**src/rtl/conbus_pack.sv**
```systemverilog
// -----------------------------------------------------------------------------
// conbus_pack
//   Shared definitions for the conbus Wishbone interconnect and its slaves.
//
//   dw                  : data bus width in bits
//   aw                  : address bus width in bits
//   wb_slave_state_t    : state encoding of the wb_slave_regfile FSM
//   WB_WAIT_CNT_W       : width of the slave wait-state counter (0..15)
//   wb_addr_ok()        : true when a byte address is word aligned and falls
//                         inside a register file of the given depth
// -----------------------------------------------------------------------------
package conbus_pack;

  localparam int dw = 32;
  localparam int aw = 32;

  localparam int WB_WAIT_CNT_W = 4;

  // WBS_RTY is only reachable when the retry feature is built in; in the
  // default build it is an unused encoding.
  typedef enum logic [2:0] {
    WBS_IDLE = 3'd0,
    WBS_WAIT = 3'd1,
    WBS_ACK  = 3'd2,
    WBS_ERR  = 3'd3,
    WBS_RTY  = 3'd4
  } wb_slave_state_t;

  // The address is passed one bit wider than the bus so that a burst's
  // "next address" (adr + 4) cannot wrap around into range.
  function automatic logic wb_addr_ok(input logic [aw:0] a,
                                      input int unsigned depth);
    logic [aw:0] lim;
    lim = (aw+1)'(depth) << 2;
    return (a[1:0] == 2'b00) && (a < lim);
  endfunction

endpackage : conbus_pack

```
**src/rtl/wb_slave_regfile.sv**
```systemverilog
// -----------------------------------------------------------------------------
// wb_slave_regfile
//   Wishbone slave holding DEPTH dw-bit registers with byte-lane writes,
//   programmable wait states before the first ack of a cycle, zero-wait
//   consecutive-address (cab) bursts, and error termination on out-of-range
//   or misaligned addresses.
//
//   Optional feature (compile-time macro WB_SLAVE_RTY_EN):
//     defined   -> port busy exists; a request seen in IDLE with busy=1 is
//                  terminated with a single-cycle rty and no write.
//     undefined -> no busy port, rty is tied low.
//
//   Parameters
//     DEPTH        number of registers, power of two, 2..256
//     WAIT_STATES  idle cycles before the first ack of a cycle, 0..15
//
//   Ports
//     clk     in   rising-edge clock
//     rst     in   asynchronous active-low reset
//     adr     in   byte address; word index adr[$clog2(DEPTH)+1:2]
//     sel     in   byte enables
//     dat_i   in   write data
//     dat_o   out  read data (zero unless a read is being acked)
//     we      in   write enable
//     cab     in   consecutive-address burst
//     cyc     in   bus cycle valid
//     stb     in   strobe (already slave-select gated)
//     ack     out  normal termination
//     err     out  error termination
//     rty     out  retry termination
//     busy    in   (WB_SLAVE_RTY_EN only) request a retry
//
//   Handshake: a request is cyc & stb high at a rising edge. The slave answers
//   with exactly one of ack/err/rty, each driven from FSM state and qualified
//   by cyc, so a termination never appears in a cycle where cyc is low. A
//   write commits at the rising edge where ack=1 and we=1. The master keeps
//   its request stable until it sees a termination; in a cab burst it moves
//   to the next word after each ack and drops cab on its final beat.
// -----------------------------------------------------------------------------
module wb_slave_regfile
  import conbus_pack::*;
#(
  parameter int DEPTH       = 16,
  parameter int WAIT_STATES = 1
) (
  input  logic              clk,
  input  logic              rst,
  input  logic [aw-1:0]     adr,
  input  logic [dw/8-1:0]   sel,
  input  logic [dw-1:0]     dat_i,
  output logic [dw-1:0]     dat_o,
  input  logic              we,
  input  logic              cab,
  input  logic              cyc,
  input  logic              stb,
  output logic              ack,
  output logic              err,
  output logic              rty
`ifdef WB_SLAVE_RTY_EN
  ,
  input  logic              busy
`endif
);

  localparam int IDX_W = $clog2(DEPTH);

  // Value loaded on entry to WAIT. WAIT is skipped entirely when
  // WAIT_STATES is 0, so the 0 case only needs to be a legal constant.
  localparam logic [WB_WAIT_CNT_W-1:0] WS_LOAD =
    (WAIT_STATES > 0) ? WB_WAIT_CNT_W'(WAIT_STATES - 1) : '0;

  // ---------------------------------------------------------------------------
  // State
  // ---------------------------------------------------------------------------
  wb_slave_state_t            r_state;
  wb_slave_state_t            w_state_nxt;
  logic [WB_WAIT_CNT_W-1:0]   r_wait_cnt;
  logic [WB_WAIT_CNT_W-1:0]   w_wait_cnt_nxt;
  logic [dw-1:0]              r_regs [DEPTH];

  // ---------------------------------------------------------------------------
  // Request decode
  // ---------------------------------------------------------------------------
  logic             w_req;
  logic             w_busy;
  logic [aw:0]      w_adr_ext;
  logic [aw:0]      w_adr_next;
  logic             w_adr_ok;
  logic             w_next_ok;
  logic [IDX_W-1:0] w_idx;
  logic             w_wr;

  assign w_req      = cyc & stb;
  assign w_adr_ext  = {1'b0, adr};
  assign w_adr_next = w_adr_ext + (aw+1)'(4);
  assign w_adr_ok   = wb_addr_ok(w_adr_ext, DEPTH);
  // In a burst the master is still presenting the beat being acked, so the
  // beat that would follow lives at adr + 4.
  assign w_next_ok  = wb_addr_ok(w_adr_next, DEPTH);
  assign w_idx      = adr[IDX_W+1:2];

`ifdef WB_SLAVE_RTY_EN
  assign w_busy = busy;
`else
  assign w_busy = 1'b0;
`endif

  // ---------------------------------------------------------------------------
  // Next-state logic
  // ---------------------------------------------------------------------------
  always_comb begin
    w_state_nxt    = r_state;
    w_wait_cnt_nxt = r_wait_cnt;
    unique case (r_state)
      WBS_IDLE: begin
        w_wait_cnt_nxt = '0;
        if (w_req) begin
          if (w_busy) begin
            w_state_nxt = WBS_RTY;
          end else if (!w_adr_ok) begin
            w_state_nxt = WBS_ERR;
          end else if (WAIT_STATES > 0) begin
            w_state_nxt    = WBS_WAIT;
            w_wait_cnt_nxt = WS_LOAD;
          end else begin
            w_state_nxt = WBS_ACK;
          end
        end
      end
      WBS_WAIT: begin
        // A master that withdraws its request abandons the cycle outright.
        if (!w_req) begin
          w_state_nxt    = WBS_IDLE;
          w_wait_cnt_nxt = '0;
        end else if (r_wait_cnt == '0) begin
          w_state_nxt = WBS_ACK;
        end else begin
          w_wait_cnt_nxt = r_wait_cnt - 1'b1;
        end
      end
      WBS_ACK: begin
        // Staying in ACK is what produces back-to-back acks in a burst.
        if (w_req && cab) begin
          w_state_nxt = w_next_ok ? WBS_ACK : WBS_ERR;
        end else begin
          w_state_nxt = WBS_IDLE;
        end
      end
      WBS_ERR: begin
        w_state_nxt = WBS_IDLE;
      end
      WBS_RTY: begin
        w_state_nxt = WBS_IDLE;
      end
      default: begin
        w_state_nxt    = WBS_IDLE;
        w_wait_cnt_nxt = '0;
      end
    endcase
  end

  always_ff @(posedge clk or negedge rst) begin
    if (!rst) begin
      r_state    <= WBS_IDLE;
      r_wait_cnt <= '0;
    end else begin
      r_state    <= w_state_nxt;
      r_wait_cnt <= w_wait_cnt_nxt;
    end
  end

  // ---------------------------------------------------------------------------
  // Terminations: one-hot by construction since each comes from its own
  // state; gating with cyc keeps them off if the master drops the cycle.
  // ---------------------------------------------------------------------------
  assign ack = (r_state == WBS_ACK) & cyc;
  assign err = (r_state == WBS_ERR) & cyc;
`ifdef WB_SLAVE_RTY_EN
  assign rty = (r_state == WBS_RTY) & cyc;
`else
  assign rty = 1'b0;
`endif

  // ---------------------------------------------------------------------------
  // Register file
  // ---------------------------------------------------------------------------
  assign w_wr = ack & we;

  always_ff @(posedge clk or negedge rst) begin
    if (!rst) begin
      for (int i = 0; i < DEPTH; i++) begin
        r_regs[i] <= '0;
      end
    end else if (w_wr) begin
      for (int b = 0; b < dw/8; b++) begin
        if (sel[b]) begin
          r_regs[w_idx][8*b +: 8] <= dat_i[8*b +: 8];
        end
      end
    end
  end

  // Read data is only presented while a read is being acked so that an
  // idle slave contributes zeros to an OR-style return bus.
  assign dat_o = (ack && !we) ? r_regs[w_idx] : '0;

endmodule : wb_slave_regfile

```
**config.mk**
```make
export PLATFORM = ihp-sg13g2
export DESIGN_NAME = wb_slave_regfile
export DESIGN_NICKNAME = d
export VERILOG_FILES = /design/src/rtl/conbus_pack.sv /design/src/rtl/wb_slave_regfile.sv
export SDC_FILE = /design/constraint.sdc
export NUM_CORES = 1
export LEC_CHECK = 0
export BUFFER_PORTS_ARGS = -buffer_cell sg13g2_buf_4
export CAP_MARGIN = 20
export CORE_MARGIN = 20
export CORE_UTILIZATION = 40
export CTS_CLUSTER_DIAMETER = 50
export DETAILED_ROUTE_END_ITERATION = 10
export SYNTH_ARGS = -nofsm -noshare
export SYNTH_HDL_FRONTEND = slang
export SYNTH_SLANG_ARGS = --single-unit
```
**constraint.sdc**
```tcl
create_clock -name clk -period 1.67 [get_ports clk]
set_clock_uncertainty 0.1 [all_clocks]
set_input_delay 0.334 -clock clk [delete_from_list [all_inputs] [get_ports clk]]
set_output_delay 0.334 -clock clk [all_outputs]
set_load 0.005 [all_outputs]
```
==> results of run 1 <==
[worst min-delay path by stage]
stage	endpoint	start	depth (start not counted)	slack, ps
5_1_grt	r_state[0]	stb	3	8
3_5_place_dp	r_wait_cnt[3]	r_wait_cnt[3]	2	180
2_1_floorplan	r_wait_cnt[3]	r_wait_cnt[3]	2	160
6_report	r_state[1]	stb	3	90
3_3_place_gp	r_wait_cnt[3]	r_wait_cnt[3]	2	170
4_1_cts	r_state[1]	stb	3	40
[worst max-delay path: stages (launching register included)]
cell and delay (ps):
dfrbpq_1 170, nand3b_1 140, buf_4 120, or3_1 200
buf_8 110, o21ai_1 280, buf_4 190
[area by class of cell]
cell class / instances / area (um2) / area share (%)
clock buffer: 115 / 4930 / 9.06
clock inverter: 23 / 176 / 0.323
inverter: 6 / 32.7 / 0.0600
multi-input combinational: 899 / 16700 / 30.6
sequential: 518 / 25400 / 46.6
tie: 1 / 7.26 / 0.0133
timing repair buffer: 512 / 7230 / 13.3
[cells by family (layout without fill, tap and decap cells)]
family,count (synthesis),in the layout
buffers and inverters,210,656
muxes,640,640
DFF,518,518
AOI/OAI and AO/OA,105,105
other,1,1
and+or+nand+nor,154,154
[power by group through the flow]
stage	Combinational (mW)	Clock [mW]	Sequential, mW
after global routing	1.64	14.3	17.6
after global placement	1.49	0	17.7
after floorplan	0.926	0	17.7
after CTS	1.54	13.8	17.6
after detailed placement	1.52	0	17.7
final	1.54	13.7	17.6
[placed cells by master (no fill, tap or decap), types with 2 or more instances in the layout]
| master | count |
|---|---|
| buf_16 | 116 |
| nor2_2 | 41 |
| a22oi_1 | 32 |
| buf_8 | 136 |
| inv_1 | 15 |
| o21ai_1 | 37 |
| buf_1 | 198 |
| nand2_2 | 2 |
| buf_4 | 119 |
| nor2b_2 | 2 |
| a21oi_1 | 35 |
| nor2_1 | 20 |
| nand2b_1 | 8 |
| buf_2 | 58 |
| nand2_1 | 9 |
| and2_1 | 2 |
| mux4_1 | 128 |
| dfrbpq_1 | 517 |
| nor3_1 | 3 |
| inv_4 | 7 |
| nand4_1 | 5 |
| nor2b_1 | 37 |
| nor4_1 | 10 |
| inv_2 | 7 |
| mux2_1 | 512 |
| nand3_1 | 6 |
[timing repair]
item	in CTS	in global routing
setup endpoints to repair	32	32
gates cloned	0	0
pin swaps	26	15
setup buffers	4	6
gates resized for setup	34	8
[through the flow]
step / cell area, um2 / TNS, ps / util (%) / hold slack [ps] / setup slack (ps)
finish: 54400 / -8050 / 48.8 / 88.5 / -332
global route: 54400 / -13330 / 48.8 / 7.75 / -467
CTS: 54300 / -10010 / 48.7 / 37.1 / -372
detailed placement: 48800 / -41570 / 43.8 / 183 / -573
global placement: 48800 / -37080 / 43.8 / 167 / -255
floorplan: 45000 / 0 / - / 156 / 106
[registers in the layout, indices dropped and copies added (netlist names)]
register / flops
r_wait_cnt: 4
r_state: 2
r_regs: 512
[layer usage]
metal / track usage (%) / vias up
Metal1: - / 7357
Metal4: 0.0238 / 0
Metal3: 13.3 / 105
Metal5: 0 / -
Metal2: 18.2 / 6947
==> impl_metrics.csv, run 1 <==
group,metric,value,unit
cts,clkTransAtPathRegs,20,ps
sta,drv_fanout,1,
drt,via_count,14400,
drt,metal4_length,802,um
global_routing,grt_start_max_net_pins,17,
place,gp_congestion,0.553,
cts,cts_hold_buffers,0,
setup_path,cp_max_fo,5,
global_routing,grt-ovfl-total,0,
logic_synthesis,seq_area_frac_synth,56.4,%
sta,fin_ws,-332,ps
drt,antenna_left,0,
setup_path,r2r_cells,8,
floorplanning,die_width,375,um
drt,drt_first_pass_iters,4,
sta,slew_viol_final,0,
layout,finalNetCount,2109,
cts,clock_path_buffers,3,
logic_synthesis,synth_comb_area_leader,"multiplexers",
power,p_total,32.9,mW
logic_synthesis,synth_compound_area_share,2.25,%
sta,maxSlewHeadroom,86.8,%
power,p_sw,5.02,mW
cts,insertion_delay,340,ps
setup_path,r2r_end,"r_regs[14]",
power,clkPwrFrac,41.8,%
layout,fin_cells,2074,
power,sw_frac_of_total,15.3,%
sta,rsz0062_at_grt,"yes",
setup_path,cp_data_required_time,1240,ps
floorplanning,die_h,375,um
cts,clockRootBuffer,"buf_16",
logic_synthesis,synthFlopType,"dfrbpq_1",
floorplanning,dieArea,141000,um2
logic_synthesis,synth_fp_nets,1702,
logic_synthesis,ys_warn_count,1,
drt,dr.first_iter.drc_count,511,
setup_path,cp-end-kind,"output port",
logic_synthesis,synth-simple-area-share,3.30,%
place,dp_cells,1926,
logic_synthesis,postSynthCellCount,1628,
drt,wirelength,84500,um
power,p_per_area,603,nW/um2
global_routing,first_global_vias,16400,
layout,drive_gt1_share,23.7,%
floorplanning,io-pin-count,109,
logic_synthesis,synth_top_area_share,56.4,%
logic_synthesis,ys_ff_latch,518,
drt,vias_per_cell,6.95,
logic_synthesis,synth_area_per_cell,27.6,um2
drt,route.metal3.wl,40000,um
sta,hold_viol,0,
drt,drt-metal2-wl,43600,um
global_routing,global_route.usage.total,7.77,%
drt,drc,0,
sta,report.final.setup_viol,32,
logic_synthesis,synth_commonest_cells,"dfrbpq_1, mux2_1, mux4_1, buf_1, buf_8",
layout,nFillCells,5745,
logic_synthesis,ys_types,33,
setup_path,crit_start,"r_state[0]",
logic_synthesis,yosysTopAreaCell,"dfrbpq_1",
logic_synthesis,synth_most_common_cell,"dfrbpq_1",
place,portBuffers,107,
setup_path,crit_arrival,1570,ps
floorplanning,core_area,111000,um2
global_routing,grt_pass1_wl,128000,um
setup_path,critical_path.endpoint,"dat_o[24]",
setup_path,startpoint_type,"register",
run_status,status,"finished with violations",
layout,n_antenna_cell,0,
floorplanning,start_util,40.4,%
sta,timing.final.crit_share,120,%
power,pwr-share-comb,4.7,%
floorplanning,n_tap_cell,0,
floorplanning,rows,88,
logic_synthesis,synth_area,45000,um2
logic_synthesis,synthXorXnorAreaFrac,0,%
setup_path,ff2ff_setup_slack,150,ps
power,intPower,27.8,mW
power,p_leak,4080,nW
power,seqPwrFrac,53.5,%
sta,fmax,499,MHz
cts,cts_tree,"built",
cts,htreeDepth,4,
run_status,violations,"fanout limit, setup timing",
sta,worst_pin_slew,332,ps
worst_hold_path,min_path_type,"primary input to register",
sta,min_period,2000,ps
power,ir_drop,0.00882,V
setup_path,crit_type,"register to output port",
logic_synthesis,synth.area.top_cells,"dfrbpq_1, mux2_1, mux4_1, buf_8, buf_4",
cts,cts_made_buffers,97,
run,max-cap-violations,0,
place,dp_hpwl,60900,um
drt,dr.max_layer_used,"Metal4",
logic_synthesis,synthMuxAreaShare,31.5,%
cts,cts.sinks,518,
global_routing,antenna_found_initial,0,
drt,wl_per_cell,40.7,um
setup_path,timing.rr.start,"r_state[1]",
layout,area_growth,21.0,%
(Power assumes the default switching activity.)
==> inputs of run 2 (changes only) <==
--- a/config.mk
+++ b/config.mk
@@ -11,6 +11,7 @@
 export CORE_UTILIZATION = 40
 export CTS_CLUSTER_DIAMETER = 50
 export DETAILED_ROUTE_END_ITERATION = 10
+export PLACE_DENSITY_LB_ADDON = 0.12
 export SYNTH_ARGS = -nofsm -noshare
 export SYNTH_HDL_FRONTEND = slang
 export SYNTH_SLANG_ARGS = --single-unit
==> impl_metrics.csv, run 2 (synthesis results as in run 1) <==
group,metric,value,unit
run_status,status,"finished with violations",
run_status,violations,"fanout limit, setup timing",
cts,clkTransAtPathRegs,20,ps
cts,cts_tree,"built",
sta,hold_ws,94.8,ps
setup_path,worst_path_largest_cell_delay,170,ps
setup_path,cp_data_required_time,1240,ps
sta,slew_viol_final,0,
power,p_leak,4020,nW
drt,antenna_left,0,
drt,dr.first_iter.drc_count,471,
drt,drc,0,
sta,finalSetupTns,-6840,ps
sta,hold_viol,0,
cts,clock_path_buffers,3,
sta,fmax,515,MHz
layout,seq_area,25400,um2
sta,fin_ws,-272,ps
global_routing,global_route.usage.total,8.22,%
drt,wirelength,88700,um
setup_path,crit_type,"register to output port",
layout,fin_util,49.8,%
layout,drive_gt1_share,25.5,%
power,p_per_area,633,nW/um2
layout,fin_cells,2111,
floorplanning,n_tap_cell,0,
cts,cts_made_buffers,109,
layout,final_cell_mix,"dfrbpq_1, mux2_1, buf_1",
place,gp_congestion,0.540,
sta,report.final.setup_viol,32,
layout,finalNetCount,2115,
global_routing,grt_start_max_net_pins,17,
cts,clockRootBuffer,"buf_16",
place,dp_hpwl,62600,um
floorplanning,start_util,40.4,%
global_routing,antenna_found_initial,0,
worst_hold_path,min_path_type,"primary input to register",
power,p_total,35.1,mW
run,max-cap-violations,0,
sta,min_period,1940,ps
layout,n_antenna_cell,0,
layout,area_growth,23.4,%
floorplanning,die_h,375,um
layout,final_common_cell,"dfrbpq_1",
floorplanning,core_area,111000,um2
setup_path,ff2ff_setup_slack,160,ps
floorplanning,dieArea,141000,um2
global_routing,grt_pass1_wl,132000,um
layout,nFillCells,5752,
global_routing,first_global_vias,16700,
drt,via_count,14400,
floorplanning,die_width,375,um
sta,timing.final.crit_share,116,%
power,ir_drop,0.0157,V
layout,regMostFlops,"r_regs",
setup_path,critPathSlowestCell,"dfrbpq_1",
sta,maxSlewHeadroom,90.3,%
layout,reg_top3,"r_regs: 512 flops, r_wait_cnt: 4 flops, r_state: 2 flops",
cts,htreeDepth,4,
sta,drv_fanout,1,
setup_path,startpoint_type,"register",
drt,wl_per_cell,42.0,um
setup_path,path_cells,"nand3b_1 > buf_4 > buf_1 > or3_1 > buf_4 > buf_8 > buf_2 > o21ai_1 > buf_4",
global_routing,grt-ovfl-total,0,
drt,drt_first_pass_iters,4,
layout,largest_reg_flops,512,
layout,multiInputGateArea,16700,um2
cts,cts.sinks,518,
sta,rsz0062_at_grt,"yes",
cts,insertion_delay,350,ps
place,portBuffers,107,
place,dp_cells,1924,
setup_path,cp_max_fo,5,
setup_path,crit_arrival,1510,ps
floorplanning,io-pin-count,109,
setup_path,cp-end-kind,"output port",
sta,worst_pin_slew,242,ps
drt,vias_per_cell,6.81,
setup_path,critPathMostFrequentCell,"buf_4",
floorplanning,rows,88,
run 2: changes by cell type in the layout (fill, tap and decap cells not counted), moves of 3 or more:
cell / before / now
buf_2: 58 / 50
inv_4: 7 / 12
inv_2: 7 / 24
buf_4: 119 / 128
dlygate4sd3_1: 0 / 3
buf_16: 116 / 132
buf_1: 198 / 184
buf_8: 136 / 145
run 2: per-stage QoR:
stage                     area (um2)  setup slack [ps]
after floorplan                45000               106
after global placement         49300              -222
after detailed placement       49300              -195
after CTS                      55500              -317
after global routing           55500              -497
final                          55500              -272
run 2: metal layers:
metal | global-route usage, % | routed length (um) | vias to the layer above
Metal1 | - | - | 7404
Metal2 | 18.4 | 44600 | 6905
Metal3 | 14.7 | 43500 | 67
Metal4 | 0 | 591 | 2
Metal5 | 0 | 3 | -
run 2: final cells by class:
cell class | count | area share, %
repair buffers | 506 | 13.1
multi-input cells | 899 | 30.0
clock inverters | 45 | 0.637
flip-flops and latches | 518 | 45.7
clock buffers | 136 | 10.5
tie cells | 1 | 0.0131
inverters | 6 | 0.0588
run 2: repair_timing:
action / CTS / global route
endpoints found under the setup margin: 32 / 39
pin swaps: 17 / 3
setup buffers: 3 / 0
hold endpoints to repair: 0 / 5
gates resized for setup: 1 / 2
hold buffers: 0 / 3
run 2: path summary, 6_finish.rpt:
kind,startpoint,endpoint,cells past startpoint
hold reg to reg,r_wait_cnt[3],r_wait_cnt[3],2
setup reg to reg,r_state[0],r_regs[116],8
hold / removal,dat_i[21],r_regs[405],2
min in group asynchronous,rst,r_regs[437],2
max in group asynchronous,rst,r_regs[89],4
setup / recovery,r_state[0],dat_o[17],9
run 2: worst max-delay path: cells and delay by family, from the launching register on:
| kind | cells | cell delay [ps] |
|---|---|---|
| compound gates | 1 | 130 |
| flops | 1 | 170 |
| simple gates | 2 | 260 |
| buf+inv | 6 | 600 |
run 2: report_power, final:
group          switching [mW]  internal (mW)
logic                   0.641          0.943
registers               0.149           17.4
clock network            4.72           11.3
